==> src/rtl/trigger_link_framer_if.sv <==
// Sampled BX inputs and per-link TX outputs of the trigger link framer.
// master drives the BX inputs, slave is the framer itself.
interface trigger_link_framer_if #(
    parameter int NUM_LINKS         = 4,
    parameter int CLUSTERS_PER_LINK = 4,
    parameter int CLUSTER_BITS      = 14,
    parameter int ERR_CNT_BITS      = 8
);
    localparam int NCL = NUM_LINKS * CLUSTERS_PER_LINK;

    logic                          bx_strobe_i;
    logic [NCL*CLUSTER_BITS-1:0]   clusters_i;
    logic                          overflow_i;
    logic                          ttc_bx0_i;
    logic [NUM_LINKS-1:0]          link_en_i;
    logic                          test_pat_i;
    logic [16*NUM_LINKS-1:0]       tx_data_o;
    logic [2*NUM_LINKS-1:0]        tx_isk_o;
    logic                          frame_start_o;
    logic [NCL-1:0]                valid_clusters_o;
    logic                          valid_or_o;
    logic                          misalign_o;
    logic [ERR_CNT_BITS-1:0]       sync_err_cnt_o;

    modport master (
        output bx_strobe_i, clusters_i, overflow_i, ttc_bx0_i,
        output link_en_i, test_pat_i,
        input  tx_data_o, tx_isk_o, frame_start_o, valid_clusters_o,
        input  valid_or_o, misalign_o, sync_err_cnt_o
    );

    modport slave (
        input  bx_strobe_i, clusters_i, overflow_i, ttc_bx0_i,
        input  link_en_i, test_pat_i,
        output tx_data_o, tx_isk_o, frame_start_o, valid_clusters_o,
        output valid_or_o, misalign_o, sync_err_cnt_o
    );
endinterface

==> src/rtl/trigger_link_framer.sv <==
// Per-BX framer for the trigger TX links: K-char header plus packed clusters,
// bx-strobe alignment FSM, per-link enable, counter test pattern, sync-error counter.
module trigger_link_framer #(
    parameter int NUM_LINKS         = 4,
    parameter int CLUSTERS_PER_LINK = 4,
    parameter int CLUSTER_BITS      = 14,
    parameter int FRAME_LEN         = 4,
    parameter int ERR_CNT_BITS      = 8
) (
    input  logic                  clk_160,
    input  logic                  reset_n,
    trigger_link_framer_if.slave  link
);
    localparam int LINK_BITS = CLUSTERS_PER_LINK * CLUSTER_BITS;
    localparam int PAY_BITS  = 16 * FRAME_LEN - 8;
    localparam int NREP      = (PAY_BITS + 15) / 16;
    localparam int NCL       = NUM_LINKS * CLUSTERS_PER_LINK;
    localparam int PH_W      = (FRAME_LEN > 1) ? $clog2(FRAME_LEN) : 1;

    localparam logic [PH_W-1:0] LAST_PH   = PH_W'(FRAME_LEN - 1);
    localparam logic [15:0]     IDLE_WORD = 16'h50BC;

    typedef enum logic {IDLE, RUN} state_t;
    // Whole frame of one link: word k is bits [16k +: 16], K-char in word 0 LSBs.
    typedef logic [FRAME_LEN-1:0][15:0] frame_t;

    state_t                          state_q, state_d;
    logic [PH_W-1:0]                 phase_q, phase_d;
    logic                            start, mis, lost;

    frame_t [NUM_LINKS-1:0]          frame_q, frame_d, new_frame;
    logic [NUM_LINKS-1:0][PAY_BITS-1:0] new_pay;
    logic [NUM_LINKS-1:0]            act_q, act_d;
    logic [NUM_LINKS-1:0][15:0]      data_q, data_d;
    logic [NUM_LINKS-1:0][1:0]       isk_q, isk_d;
    logic                            fs_q, fs_d;
    logic                            mis_q, mis_d;
    logic [NCL-1:0]                  valid_q, valid_d;
    logic                            vor_q, vor_d;
    logic [ERR_CNT_BITS-1:0]         err_q, err_d;
    logic [15:0]                     cnt_q, cnt_d;
    logic [7:0]                      kchar;
    logic [16*NREP-1:0]              rep;

    // State, captured frame and registered outputs.
    always_ff @(posedge clk_160 or negedge reset_n) begin
        if (!reset_n) begin
            state_q <= IDLE;
            phase_q <= '0;
            frame_q <= '0;
            act_q   <= '0;
            data_q  <= {NUM_LINKS{IDLE_WORD}};
            isk_q   <= {NUM_LINKS{2'b01}};
            fs_q    <= 1'b0;
            mis_q   <= 1'b0;
            valid_q <= '0;
            vor_q   <= 1'b0;
            err_q   <= '0;
            cnt_q   <= '0;
        end else begin
            state_q <= state_d;
            phase_q <= phase_d;
            frame_q <= frame_d;
            act_q   <= act_d;
            data_q  <= data_d;
            isk_q   <= isk_d;
            fs_q    <= fs_d;
            mis_q   <= mis_d;
            valid_q <= valid_d;
            vor_q   <= vor_d;
            err_q   <= err_d;
            cnt_q   <= cnt_d;
        end
    end

    // Alignment FSM: phase_q is the phase of the word currently on the link.
    always_comb begin
        state_d = state_q;
        phase_d = phase_q;
        start   = 1'b0;
        mis     = 1'b0;
        lost    = 1'b0;
        if (link.bx_strobe_i) begin
            start   = 1'b1;
            mis     = (state_q == RUN) && (phase_q != LAST_PH);
            state_d = RUN;
            phase_d = '0;
        end else if (state_q == RUN) begin
            if (phase_q == LAST_PH) begin
                lost    = 1'b1;
                state_d = IDLE;
                phase_d = '0;
            end else begin
                phase_d = phase_q + 1'b1;
            end
        end
    end

    // Frame capture, counters and per-link TX word selection.
    always_comb begin
        unique case ({link.ttc_bx0_i, link.overflow_i})
            2'b11:   kchar = 8'hFC;
            2'b10:   kchar = 8'h7C;
            2'b01:   kchar = 8'h3C;
            default: kchar = 8'hBC;
        endcase
        rep = {NREP{cnt_q}};

        frame_d = frame_q;
        act_d   = act_q;
        data_d  = {NUM_LINKS{IDLE_WORD}};
        isk_d   = {NUM_LINKS{2'b01}};
        for (int l = 0; l < NUM_LINKS; l++) begin
            new_pay[l] = link.test_pat_i ? rep[PAY_BITS-1:0]
                       : PAY_BITS'(link.clusters_i[l*LINK_BITS +: LINK_BITS]);
            new_frame[l] = {new_pay[l], kchar};
            if (start) frame_d[l] = new_frame[l];
            // A re-enabled link waits for the next header before sending.
            act_d[l] = link.link_en_i[l] & (start | act_q[l]);
            if (state_d == RUN && act_d[l]) begin
                data_d[l] = start ? new_frame[l][0] : frame_q[l][phase_d];
                isk_d[l]  = (phase_d == '0) ? 2'b01 : 2'b00;
            end
        end

        valid_d = valid_q;
        for (int c = 0; c < NCL; c++) begin
            if (start)
                valid_d[c] = link.clusters_i[c*CLUSTER_BITS+9 +: 2] != 2'b11;
        end
        vor_d = |valid_d;

        fs_d  = start;
        mis_d = mis;
        cnt_d = start ? cnt_q + 16'd1 : cnt_q;
        err_d = err_q;
        if ((mis || lost) && err_q != '1) err_d = err_q + 1'b1;
    end

    assign link.tx_data_o        = data_q;
    assign link.tx_isk_o         = isk_q;
    assign link.frame_start_o    = fs_q;
    assign link.misalign_o       = mis_q;
    assign link.valid_clusters_o = valid_q;
    assign link.valid_or_o       = vor_q;
    assign link.sync_err_cnt_o   = err_q;
endmodule
==> src/flat_wrapper.sv <==
// flat-port wrapper written by rule: the top's interface ports become plain ports
module trigger_link_framer_flat 
#(
    parameter int NUM_LINKS         = 4,
    parameter int CLUSTERS_PER_LINK = 4,
    parameter int CLUSTER_BITS      = 14,
    parameter int FRAME_LEN         = 4,
    parameter int ERR_CNT_BITS      = 8
)
  (clk_160, reset_n, link_bx_strobe_i, link_clusters_i, link_overflow_i, link_ttc_bx0_i, link_link_en_i, link_test_pat_i, link_tx_data_o, link_tx_isk_o, link_frame_start_o, link_valid_clusters_o, link_valid_or_o, link_misalign_o, link_sync_err_cnt_o);
  trigger_link_framer_if #(.NUM_LINKS(NUM_LINKS), .CLUSTERS_PER_LINK(CLUSTERS_PER_LINK), .CLUSTER_BITS(CLUSTER_BITS), .ERR_CNT_BITS(ERR_CNT_BITS)) link_i ();
  input  logic clk_160;
  input  logic reset_n;
  input wire logic [$bits(link_i.bx_strobe_i)-1:0] link_bx_strobe_i;
  input wire logic [$bits(link_i.clusters_i)-1:0] link_clusters_i;
  input wire logic [$bits(link_i.overflow_i)-1:0] link_overflow_i;
  input wire logic [$bits(link_i.ttc_bx0_i)-1:0] link_ttc_bx0_i;
  input wire logic [$bits(link_i.link_en_i)-1:0] link_link_en_i;
  input wire logic [$bits(link_i.test_pat_i)-1:0] link_test_pat_i;
  output wire logic [$bits(link_i.tx_data_o)-1:0] link_tx_data_o;
  output wire logic [$bits(link_i.tx_isk_o)-1:0] link_tx_isk_o;
  output wire logic [$bits(link_i.frame_start_o)-1:0] link_frame_start_o;
  output wire logic [$bits(link_i.valid_clusters_o)-1:0] link_valid_clusters_o;
  output wire logic [$bits(link_i.valid_or_o)-1:0] link_valid_or_o;
  output wire logic [$bits(link_i.misalign_o)-1:0] link_misalign_o;
  output wire logic [$bits(link_i.sync_err_cnt_o)-1:0] link_sync_err_cnt_o;
  assign link_i.bx_strobe_i = link_bx_strobe_i;
  assign link_i.clusters_i = link_clusters_i;
  assign link_i.overflow_i = link_overflow_i;
  assign link_i.ttc_bx0_i = link_ttc_bx0_i;
  assign link_i.link_en_i = link_link_en_i;
  assign link_i.test_pat_i = link_test_pat_i;
  assign link_tx_data_o = link_i.tx_data_o;
  assign link_tx_isk_o = link_i.tx_isk_o;
  assign link_frame_start_o = link_i.frame_start_o;
  assign link_valid_clusters_o = link_i.valid_clusters_o;
  assign link_valid_or_o = link_i.valid_or_o;
  assign link_misalign_o = link_i.misalign_o;
  assign link_sync_err_cnt_o = link_i.sync_err_cnt_o;
  trigger_link_framer #(.NUM_LINKS(NUM_LINKS), .CLUSTERS_PER_LINK(CLUSTERS_PER_LINK), .CLUSTER_BITS(CLUSTER_BITS), .FRAME_LEN(FRAME_LEN), .ERR_CNT_BITS(ERR_CNT_BITS)) u_core (.clk_160(clk_160), .reset_n(reset_n), .link(link_i));
endmodule
==> config.mk <==
export PLATFORM = asap7
export DESIGN_NAME = trigger_link_framer_flat
export DESIGN_NICKNAME = d
export VERILOG_FILES = /design/src/rtl/trigger_link_framer_if.sv /design/src/rtl/trigger_link_framer.sv /design/src/flat_wrapper.sv
export SDC_FILE = /design/constraint.sdc
export NUM_CORES = 1
export LEC_CHECK = 0
export ABC_AREA = 1
export CORE_MARGIN = 2
export CORE_UTILIZATION = 35
export CORNER = TC
export DETAILED_ROUTE_END_ITERATION = 8
export DONT_BUFFER_PORTS = 1
export GPL_ROUTABILITY_DRIVEN = 0
export HOLD_SLACK_MARGIN = 10.0
export SLEW_MARGIN = 20
export SYNTH_ARGS = -nofsm -noshare
export SYNTH_HDL_FRONTEND = slang
export SYNTH_SLANG_ARGS = --single-unit
export TNS_END_PERCENT = 30
==> constraint.sdc <==
# times in ps, capacitances in fF
create_clock -name clk_160 -period 690 [get_ports clk_160]
set_input_delay 172.5 -clock clk_160 [delete_from_list [all_inputs] [get_ports clk_160]]
set_output_delay 172.5 -clock clk_160 [all_outputs]
set_load 0.5 [all_outputs]
==> out/metrics.sh, run 1 <==
RESULT_OF_THE_RUN='finished, final reports clean'
POWER.SHARE.COMBINATIONAL=0.277
HTREEDEPTH=1
WORST-ENDPOINT-REQUIRED_PS=758
CPPEAKSTAGEDELAY_PS=62
CRITPATHLAUNCHTYPE='input port'
WORSTSETUPENDPOINTTYPE='flop'
FMAXACHIEVABLE_GHz=2.03
ROUTE.ANTENNA.REMAINING_NETS=0
SYN-INSTANCE-COUNT=1747
HOLD_PATH_DEPTH=1
FINAL-SEQ-AREA_UM2=131
CRIT_PATH_MAX_FANOUT=115
CLOCK_INSERTION_DELAY_AT_THE_LATER_PIN_OF_THE_SKEW_REPORT_PS=92
POST-ROUTE-DRC-COUNT=0
VIA_COUNT_OF_THE_FIRST_GLOBAL_ROUTING_PASS=15780
POWER.SWITCHING_FRACTION=0.353
GRT_START_MAX_NET_PINS=133
FF2FF_SETUP_SLACK_PS=264
DETAILROUTE.WIRELENGTH.M3_UM=3540
SYNTH-WARNING-COUNT=1
WIRE_LENGTH_OF_THE_FIRST_GLOBAL_ROUTING_PASS_UM=11100
VDD_IR_DROP_MAX_uV=1840
FIN_CRIT_PS=492
INTERNAL-POWER_mW=1.03
SYNTH-SEQ-CELLS=345
FLOORPLAN.IO_PINS=333
FIRSTDRTPASSITERS=5
NUMCTSBUFFERS=21
AVGROUTEDWIREPERCELL_UM=3.47
SETUP_TNS_PS=0
AREA.GROWTH.SYNTH_TO_FINAL_PCT=9.11
CAP_VIOLATIONS=0
POST_SYNTH.CELL_AREA_AVG_UM2=0.153
WORST_PATH_MOST_REPEATED_CELL='AO21x1'
ROUTED_WIRELENGTH_UM=7890
CTSHOLDBUFFERS=0
INITIAL_CORE_UTIL=0.356
WORST_PATH_MAX_DELAY_CELL='BUFx6f'
CRITICAL_PATH.CELL_CHAIN='INVx11 -> BUFx10 -> BUFx6f -> AO21x1 -> AO21x1 -> NAND2x1'
NET-SWITCHING-POWER_mW=0.561
CTS_TREE='built'
COUNT_OF_ENDPOINTS_FAILING_SETUP_IN_THE_FINAL_REPORT=0
NETLIST-CELL-TYPE-COUNT=31
POST-CTS-SETUP-BUFFER-COUNT=0
CLK_PIN_SLEW_PS=17
SYNTH.YOSYS.SEQ_AREA_SHARE=0.489
M4ROUTEDLENGTH_UM=941
TIMING.FINAL.HOLD_VIOLATIONS=0
CTS_ROOT_BUFFER='BUFx8'
FINISH.NET_COUNT=2245
ROUTE.VIAS.TOTAL=17841
DIE_H_UM=31.6
CHIPWIDTH_UM=31.6
NUM_ROWS=101
MAX_TRANSITION_VIOLS_FINAL=0
FLOORPLAN.DIE_AREA_MM2=0.00100
CLOCK_SKEW_PS=9.28
CTS_BUFFER_DEPTH=3
SYN_AREA_UM2=267
CTS-RESIZED-GATES=0
R2R.WORST_PATH.CELLS=5
FP.COREAREA_UM2=751
TRACK_USAGE=0.0916
NUMBER_OF_SINKS_ON_THE_CLOCK_NET=345
SLEW_HR=0.173
MULTI_INPUT_AREA_UM2=118
SETUP.WORST_PATH.CLASS='input port to flop'
DP.FINAL_HPWL_UM=5680
SEQUENTIALPOWERSHARE=0.435
SHARE_OF_THE_SYNTHESIZED_NETLIST_AREA_TAKEN_BY_XOR_AND_XNOR_GATES=0.0126
YOSYS.AREA_SHARE.ADDER=0
SYNTH_COMB_AREA_LEADER='compound AO/OA/AOI/OAI gates'
DRT_FIRST_ITER_VIOLATIONS=392
PORT-BUFFER-COUNT=0
HOLD_PATH.CLASS='flop to flop'
BASIC_GATE_SHARE_OF_THE_SYNTHESIZED_AREA_COUNTING_AND_OR_NAND_AND_NOR_CELLS=0.187
N_ANTENNA_CELL=0
VIA_PER_INST=7.84
FINAL_CELL_MIX='345 x DFFASRHQNx1, 345 x TIEHIx1, 288 x NAND2x1'
FILLER_CELLS_INSERTED=3605
GRT_OVF=0
SLEW_AT_THE_PIN_CLOSEST_TO_ITS_MAX_SLEW_LIMIT_PS=265
DRIVE_ABOVE_1_SHARE=0.102
FIN_CRIT_SH=0.714
SYNTH_COMPOUND_AREA_FRAC=0.243
ROUTEDLENGTHM2_UM=2840
ARRIVAL_PS=560
POWER_DENSITY_mW_PER_MM2=5460
POWER_FRAC_CLOCK=0.289
FIN_UTIL=0.388
P_LEAK_nW=174
GRT_SETUP_UNREPAIRED='false'
## per-layer routing
layer / global-route usage / up-vias / part of all wire
M1: - / 5941 / -
M2: 0.206 / 10449 / 0.36
M3: 0.170 / 1198 / 0.45
M4: 0.0380 / 249 / 0.12
M5: 0.0398 / 4 / 0.072
M6: 0 / 0 / 0
M7: 0 / - / 0
## registers in the layout (all words and copies together), names as in the netlist
| name | cells |
|---|---|
| u_core.act_q | 4 |
| u_core.link.sync_err_cnt_o | 8 |
| u_core.link.valid_clusters_o | 16 |
| u_core.link.tx_data_o | 64 |
| u_core.link.frame_start_o | 1 |
| u_core.state_q | 1 |
| u_core.phase_q | 2 |
| u_core.link.misalign_o | 1 |
| u_core.link.valid_or_o | 1 |
| u_core.cnt_q | 16 |
| u_core.link.tx_isk_o | 4 |
| u_core.frame_q | 227 |
## Yosys cell counts
library cell / n / area share
AND4x1: 2 / 0.00076
INVx2: 6 / 0.0013
OA21x2: 34 / 0.013
AND3x1: 12 / 0.0039
BUFx3: 44 / 0.014
AOI22x1: 192 / 0.10
XOR2x2: 18 / 0.011
INVx1: 152 / 0.025
OAI21x1: 109 / 0.048
NAND2x1: 288 / 0.094
TIELOx1: 1 / 0.00016
BUFx4f: 5 / 0.0022
NOR2x1: 119 / 0.039
BUFx2: 75 / 0.020
AND2x2: 64 / 0.021
NOR2x2: 3 / 0.0016
AO21x1: 113 / 0.037
INVx3: 1 / 0.00027
NAND2x2: 12 / 0.0065
TIEHIx1: 1 / 0.00016
OR2x2: 2 / 0.00065
AOI21x1: 82 / 0.036
NAND3x1: 9 / 0.0054
AND2x4: 1 / 0.00055
XNOR2x2: 3 / 0.0018
NOR3x1: 3 / 0.0018
AOI211x1: 8 / 0.0052
OR3x1: 36 / 0.012
INVx4: 1 / 0.00033
BUFx6f: 6 / 0.0033
DFFASRHQNx1: 345 / 0.49
## layout make-up
cell class | count | share of cell area
sequential | 345 | 0.449
timing repair buffer | 24 | 0.0138
clock buffer | 34 | 0.0283
inverter | 160 | 0.0251
tap | 253 | 0.0253
multi-input combinational | 1110 | 0.406
tie | 349 | 0.0524
clock inverter | 2 | 0.000500
## through the flow
step	hold WS, ps	setup WS, ps	total power, mW	instance area, um^2	cells
finish	56.0	198	1.59	292	2277
CTS	56.1	282	1.60	291	2275
floorplan	53.8	315	1.07	282	2094
global placement	56.1	213	1.14	282	2239
detailed placement	56.5	202	1.14	282	2239
global route	55.5	190	1.64	292	2277
## critical path, delay by kind of cell
kind                   cells  cell delay, ps
AND/OR/NAND/NOR            1              14
buffers and inverters      3             176
AO/OA/AOI/OAI              2              60
## path summary, 6_finish.rpt
| path | start | to |
|---|---|---|
| worst min-delay path | u_core.frame_q[78] | u_core.frame_q[78] |
| min in group asynchronous | reset_n | u_core.link.tx_data_o[26] |
| worst max-delay path | link_bx_strobe_i | u_core.link.tx_data_o[23] |
| max in group asynchronous | reset_n | u_core.link.tx_data_o[39] |
| worst min register to register | u_core.frame_q[78] | u_core.frame_q[78] |
| worst max register to register | u_core.phase_q[0] | u_core.link.tx_data_o[35] |
## cells by family (layout without fill, tap and decap cells)
group | Yosys count | after routing
AND/OR/NAND/NOR | 551 | 551
AO/OA/AOI/OAI | 538 | 538
buffers and inverters | 290 | 220
other | 2 | 349
XOR/XNOR | 21 | 21
flip-flops | 345 | 345
## power by group through the flow
| stage | clock [mW] | sequential [mW] | combinational [mW] |
|---|---|---|---|
| after global routing | 0.482 | 0.697 | 0.465 |
| after global placement | 0 | 0.702 | 0.434 |
| final | 0.459 | 0.692 | 0.440 |
| after detailed placement | 0 | 0.703 | 0.438 |
| after CTS | 0.466 | 0.692 | 0.440 |
| after floorplan | 0 | 0.691 | 0.384 |
Power figures use the tool's default switching activity.
==> run 2, diff against run 1 <==
Clock period 690 ps to 400 ps, I/O delays scaled along.
==> run 2 against run 1 <==
  * Non-clock buffer count up 210
  * Power up 79%
  * Via count up 4.3%
  * Global-route usage up 0.22 points
  * First-iteration DRC count down 8.2%
  * Clock skew up 1.2 ps
  * Critical endpoint is now u_core.link.tx_data_o[39]
==> out/metrics.sh, run 2 (same netlist as run 1, synthesis figures left out) <==
CLOCK_SKEW_PS=10.5
POST-CTS-SETUP-BUFFER-COUNT=0
FIN_CRIT_PS=330
VIA_PER_INST=7.47
PORT-BUFFER-COUNT=0
CRIT_PATH_MAX_FANOUT=31
N_ANTENNA_CELL=0
HOLD_SLACK_PS=13.3
WORST-ENDPOINT-REQUIRED_PS=483
COUNT_OF_ENDPOINTS_FAILING_SETUP_IN_THE_FINAL_REPORT=0
DRIVE_ABOVE_1_SHARE=0.187
AVGROUTEDWIREPERCELL_UM=3.25
ROUTE.ANTENNA.REMAINING_NETS=0
SLEW_AT_THE_PIN_CLOSEST_TO_ITS_MAX_SLEW_LIMIT_PS=229
FIRSTDRTPASSITERS=4
POWER.SHARE.COMBINATIONAL=0.286
M4ROUTEDLENGTH_UM=913
SEQUENTIALPOWERSHARE=0.421
FILLER_CELLS_INSERTED=3641
FP.COREAREA_UM2=751
CLK_PIN_SLEW_PS=16
FLOORPLAN.DIE_AREA_MM2=0.00100
VDD_IR_DROP_MAX_uV=3300
CLOCK_INSERTION_DELAY_AT_THE_LATER_PIN_OF_THE_SKEW_REPORT_PS=94
HOLD_PATH.CLASS='input port to asynchronous set/reset pin'
ROUTE.VIAS.TOTAL=18600
FINAL_CELL_MIX='345 x DFFASRHQNx1, 345 x TIEHIx1, 288 x NAND2x1'
POWER_FRAC_CLOCK=0.294
AREA.GROWTH.SYNTH_TO_FINAL_PCT=15.6
NUM_ROWS=101
SLEW_HR=0.284
CRITPATHLAUNCHTYPE='flop'
ROUTED_WIRELENGTH_UM=8100
CTSHOLDBUFFERS=163
DIE_H_UM=31.6
POWER_DENSITY_mW_PER_MM2=9200
INITIAL_CORE_UTIL=0.356
ARRIVAL_PS=413
TRACK_USAGE=0.0939
FINISH.NET_COUNT=2456
DRT_FIRST_ITER_VIOLATIONS=360
NUMCTSBUFFERS=22
ROUTEDLENGTHM2_UM=2880
POWER.SWITCHING_FRACTION=0.354
SETUP_TNS_PS=0
FIN_CRIT_SH=0.825
RESULT_OF_THE_RUN='finished, final reports clean'
DP.FINAL_HPWL_UM=5920
WORSTSETUPENDPOINTTYPE='flop'
CTS_ROOT_BUFFER='BUFx8'
CAP_VIOLATIONS=0
TIMING.FINAL.HOLD_VIOLATIONS=0
NET-SWITCHING-POWER_mW=1.01
VIA_COUNT_OF_THE_FIRST_GLOBAL_ROUTING_PASS=16850
CTS_BUFFER_DEPTH=3
INTERNAL-POWER_mW=1.84
FLOORPLAN.IO_PINS=333
MAX_TRANSITION_VIOLS_FINAL=0
CTS_TREE='built'
GRT_SETUP_UNREPAIRED='false'
P_LEAK_nW=192
STDCELL_AREA_UM2=309
WIRE_LENGTH_OF_THE_FIRST_GLOBAL_ROUTING_PASS_UM=11400
GRT_START_MAX_NET_PINS=133
CHIPWIDTH_UM=31.6
GRT_OVF=0
FMAXACHIEVABLE_GHz=3.03
LARGEST_REG_FLOPS=227
DPL-INSTANCE-AREA_UM2=286
DETAILROUTE.WIRELENGTH.M3_UM=3820
HTREEDEPTH=1
NUMBER_OF_SINKS_ON_THE_CLOCK_NET=345
SETUP.WORST_PATH.CLASS='flop to flop'
LARGEST_REGISTER='u_core.frame_q'
POST-ROUTE-DRC-COUNT=0
-- run 2: cell types whose count changed in the layout (fill, tap and decap cells not counted), sizes merged --
cell     before  now
BUF          58  268
CKINVDC       0    1
INV         162  163
-- run 2: worst max-delay path, stage by stage, from the launching register on --
cell and delay (ps):
DFFASRHQNx1 81, XOR2x2 67, BUFx3 55, AO21x1 51, OAI21x1 20, AOI21x1 20
NAND2x1 11
-- run 2: worst paths after layout --
check / from / end / slack, ps / cells past startpoint
worst max-delay path: u_core.phase_q[0] / u_core.link.tx_data_o[39] / 70 / 6
worst min-delay path: reset_n / u_core.link.tx_data_o[24] / 13 / 1
worst max register to register: u_core.phase_q[0] / u_core.link.tx_data_o[39] / 70 / 6
worst min register to register: u_core.frame_q[133] / u_core.frame_q[133] / 56 / 1
max in group asynchronous: reset_n / u_core.link.tx_data_o[28] / 196 / 3
min in group clk_160: link_clusters_i[135] / u_core.frame_q[159] / 14 / 2
-- run 2: cell type report --
type                    count  area [um^2]  area share
clock buffers              34         8.72      0.0282
clock inverters             4        0.583     0.00189
inverters                 160         7.30      0.0236
multi-input cells        1110          118       0.383
flip-flops and latches    345          131       0.423
well taps                 253         7.38      0.0239
tie cells                 349         15.3      0.0494
repair buffers            234         20.6      0.0666
-- run 2: power groups by stage --
stage                     sequential [mW]  combinational (mW)  clock, mW
final                                1.20               0.813      0.835
after global routing                 1.20               0.858      0.873
after CTS                            1.20               0.811      0.842
after detailed placement             1.21               0.767          0
after global placement               1.21               0.759          0
after floorplan                      1.19               0.663          0
-- run 2: stage by stage --
step	utilization	worst slack, ps	std cells	power (mW)
after floorplan	-	97.4	2094	1.85
after global placement	0.381	47.1	2277	1.97
after detailed placement	0.381	40.5	2277	1.98
after CTS	0.409	65.3	2478	2.85
after global routing	0.411	60.8	2489	2.93
final	0.411	70.1	2489	2.84
-- run 2: routing by layer --
metal	share of wire	up-vias	track usage
M5	0.059	4	0.0335
M3	0.47	1263	0.185
M2	0.36	10747	0.208
M7	0	-	0
M1	-	6364	-
M6	0	0	0
M4	0.11	222	0.0346
==> run 3, diff against run 2 <==
Settings changed: ABC_AREA 1 to 0.
Clock period 400 ps to 280 ps, I/O delays scaled along.
==> run 3 against run 2 <==
  * The run now ends with negative setup slack unresolved
  * Non-clock buffer count increased by 284
  * Via count rose by 16%
  * Worst hold slack worse by 0.34 ps
  * Maximum frequency increased by 8.4%
  * Clock-buffer cell count decreased by 4
  * Sequential power increased by 51%
  * Register-to-register slack lost 94 ps
  * Critical path type unchanged
==> out/metrics.sh, run 3 <==
RESULT_OF_THE_RUN='complete, but fails checks'
FAILED_CHECKS='negative setup slack'
SYN-INSTANCE-COUNT=1798
DP.FINAL_HPWL_UM=6400
CAP_VIOLATIONS=0
SHARE_OF_THE_SYNTHESIZED_NETLIST_AREA_TAKEN_BY_XOR_AND_XNOR_GATES=0.0117
OVERALL_POWER_mW=4.47
FP.COREAREA_UM2=733
COMMONEST_NON_FILL_NON_TAP_CELL_IN_THE_LAYOUT='BUFx2'
AVGROUTEDWIREPERCELL_UM=3.25
HOLD_PATH.CLASS='input port to flop'
LARGEST_REGISTER='u_core.frame_q'
LARGEST_REG_FLOPS=227
SYNTH.YOSYS.SEQ_AREA_SHARE=0.503
CLOCK_SKEW_PS=10.9
MAX_TRANSITION_VIOLS_FINAL=0
WORST-ENDPOINT-REQUIRED_PS=351
VIA_COUNT_OF_THE_FIRST_GLOBAL_ROUTING_PASS=18419
CTS_BUFFER_DEPTH=3
SYNTH_AREA_LEADERS='DFFASRHQNx1 50%, AOI21x1 9.8%, OA211x2 9.0%'
NUMCTSBUFFERS=21
FILLER_CELLS_INSERTED=3787
FINAL_CRITICAL_PATH_SETUP_SLACK_PS=-24.3
YOSYS.CELL_COUNT.TOP_TYPE='DFFASRHQNx1'
CLOCK_INSERTION_DELAY_AT_THE_LATER_PIN_OF_THE_SKEW_REPORT_PS=96
INITIAL_CORE_UTIL=0.354
TIMING.FINAL.HOLD_VIOLATIONS=0
DETAILROUTE.WIRELENGTH.M3_UM=4190
YS_TOP_CELLS_BY_COUNT='345 x DFFASRHQNx1, 330 x INVx1, 218 x AOI21x1'
SETUP.WORST_PATH.CLASS='flop to flop'
SYNTH_AREA_LEADER_CELL='DFFASRHQNx1'
YOSYS.AREA_SHARE.ADDER=0
DRT_FIRST_ITER_VIOLATIONS=616
FIN_CRIT_PS=304
ROUTE.ANTENNA.REMAINING_NETS=0
SYNTH-WARNING-COUNT=1
COUNT_OF_ENDPOINTS_FAILING_SETUP_IN_THE_FINAL_REPORT=75
NETLIST-CELL-TYPE-COUNT=34
FINAL_CELL_MIX='366 x BUFx2, 345 x DFFASRHQNx1, 345 x TIEHIx1'
TRACK_USAGE=0.104
DIE_H_UM=31.2
AREA.GROWTH.SYNTH_TO_FINAL_PCT=26.9
SLEW_AT_THE_PIN_CLOSEST_TO_ITS_MAX_SLEW_LIMIT_PS=256
YS.FLOP_TYPE='DFFASRHQNx1'
FLOORPLAN.DIE_AREA_UM2=976
CRIT_PATH_MAX_FANOUT=17
SYNTH_COMB_AREA_LEADER='compound AO/OA/AOI/OAI gates'
P_LEAK_nW=227
FMAXACHIEVABLE_GHz=3.29
SYNTH_COMPOUND_AREA_FRAC=0.284
MIN-DELAY-START='link_clusters_i[121]'
N_ANTENNA_CELL=0
CTS_ROOT_BUFFER='BUFx8'
M4ROUTEDLENGTH_UM=1270
GRT_OVF=0
FIRSTDRTPASSITERS=4
ARRIVAL_PS=375
CRITPATHLAUNCHTYPE='flop'
VIA_PER_INST=7.66
GRT_START_MAX_NET_PINS=266
POST_SYNTH.CELL_AREA_AVG_UM2=0.144
SYNTH-SEQ-CELLS=345
CHIPWIDTH_UM=31.2
PORT-BUFFER-COUNT=0
ROUTEDLENGTHM2_UM=3240
SYNTHARSTFLOPSHARE=1.00
CTS_TREE='built'
WORSTSETUPENDPOINTTYPE='flop'
CRITICAL_R2R_LAUNCH='u_core.state_q'
HTREEDEPTH=1
ROUTED_WIRELENGTH_UM=9130
VDD_IR_DROP_MAX_uV=7210
STDCELL_AREA_UM2=330
CRITPATHLAUNCH='u_core.state_q'
DRIVE_ABOVE_1_SHARE=0.373
WIRE_LENGTH_OF_THE_FIRST_GLOBAL_ROUTING_PASS_UM=12300
SLEW_HR=0.200
FLOORPLAN.IO_PINS=333
DPL-INSTANCE-AREA_UM2=285
FIN_CRIT_SH=1.09
NUMBER_OF_SINKS_ON_THE_CLOCK_NET=345
GRT_SETUP_UNREPAIRED='true'
POST-ROUTE-DRC-COUNT=0
NUM_ROWS=100
ROUTE.VIAS.TOTAL=21546
SYN_AREA_UM2=260
CLK_PIN_SLEW_PS=19
SYNTH_LARGEST_TYPE_AREA_FRACTION=0.503
BASIC_GATE_SHARE_OF_THE_SYNTHESIZED_AREA_COUNTING_AND_OR_NAND_AND_NOR_CELLS=0.104
FINISH.NET_COUNT=2780
POWER_DENSITY_mW_PER_MM2=13600
## run 3: cell types whose count changed after synthesis, sizes merged, moves of 99 or more
cell	change
INV	+173
AOI21	+136
OA211	+201
AOI22	-190
OAI21	-99
NOR2	-113
NAND2	-173
## run 3: worst max-delay path, stage by stage (launching register included)
cell         delay (ps)
DFFASRHQNx1          62
BUFx3                27
XOR2x2               35
NAND2x2              28
INVx4                22
BUFx12f              26
AO21x1               29
OAI22x1              16
AO32x1               27
## run 3: per-stage QoR
| step | std cells | hold WS [ps] | setup slack [ps] | TNS, ps | util |
|---|---|---|---|---|---|
| after floorplan | 2145 | 43.3 | -10.4 | -99.4 | - |
| after global placement | 2371 | 49.2 | -33.2 | -2167 | 0.388 |
| after detailed placement | 2371 | 49.3 | -31.4 | -1802 | 0.388 |
| after CTS | 2755 | -32.3 | -22.2 | -573 | 0.437 |
| after global routing | 2812 | 10.1 | -31.8 | -1418 | 0.450 |
| final | 2812 | 13.0 | -24.3 | -1009 | 0.450 |
## run 3: what timing repair did
action | 4_1_cts | 5_1_grt
pin swaps | 42 | 36
setup buffers | 10 | 14
cloned | 4 | 10
setup endpoints to repair | 65 | 147
hold buffers | 332 | 31
resized for setup | 40 | 49
hold endpoints to repair | 334 | 54
## run 3: worst paths after layout
check | end | slack, ps | depth (start not counted)
setup / recovery | u_core.link.tx_data_o[13] | -24 | 8
hold / removal | u_core.frame_q[145] | 13 | 4
setup reg to reg | u_core.link.tx_data_o[13] | -24 | 8
hold reg to reg | u_core.frame_q[133] | 56 | 1
max in group asynchronous | u_core.link.tx_data_o[35] | 20 | 5
min in group asynchronous | u_core.link.tx_data_o[6] | 21 | 3
## run 3: cell families (layout without fill, tap and decap cells)
family / after synthesis / after routing
and+or+nand+nor: 302 / 302
other: 2 / 349
xor gates and xnor gates: 19 / 19
buffers and inverters: 473 / 889
DFF: 345 / 345
AOI/OAI and AO/OA: 657 / 657
## run 3: layout make-up
class,instances,area (um^2),area share
clock buffers,30,7.52,0.0228
clock inverters,8,1.05,0.00318
inverters,333,14.8,0.0448
multi-input cells,978,105,0.320
flip-flops and latches,345,131,0.397
well taps,251,7.32,0.0222
tie cells,349,15.3,0.0463
repair buffers,518,47.5,0.144
## run 3: per-layer routing
| layer | vias up | global-route usage | share of wire |
|---|---|---|---|
| M1 | 7158 | - | - |
| M2 | 12291 | 0.245 | 0.35 |
| M3 | 1852 | 0.198 | 0.46 |
| M4 | 245 | 0.0398 | 0.14 |
| M5 | 0 | 0.0309 | 0.049 |
| M6 | 0 | 0 | 0 |
| M7 | - | 0 | 0 |
## run 3: power by group
group | leakage [nW] | internal, mW | switching (mW)
combinational | 152 | 0.751 | 0.776
clock | 12.6 | 0.574 | 0.556
sequential | 63.2 | 1.60 | 0.213
total | 227 | 2.93 | 1.55
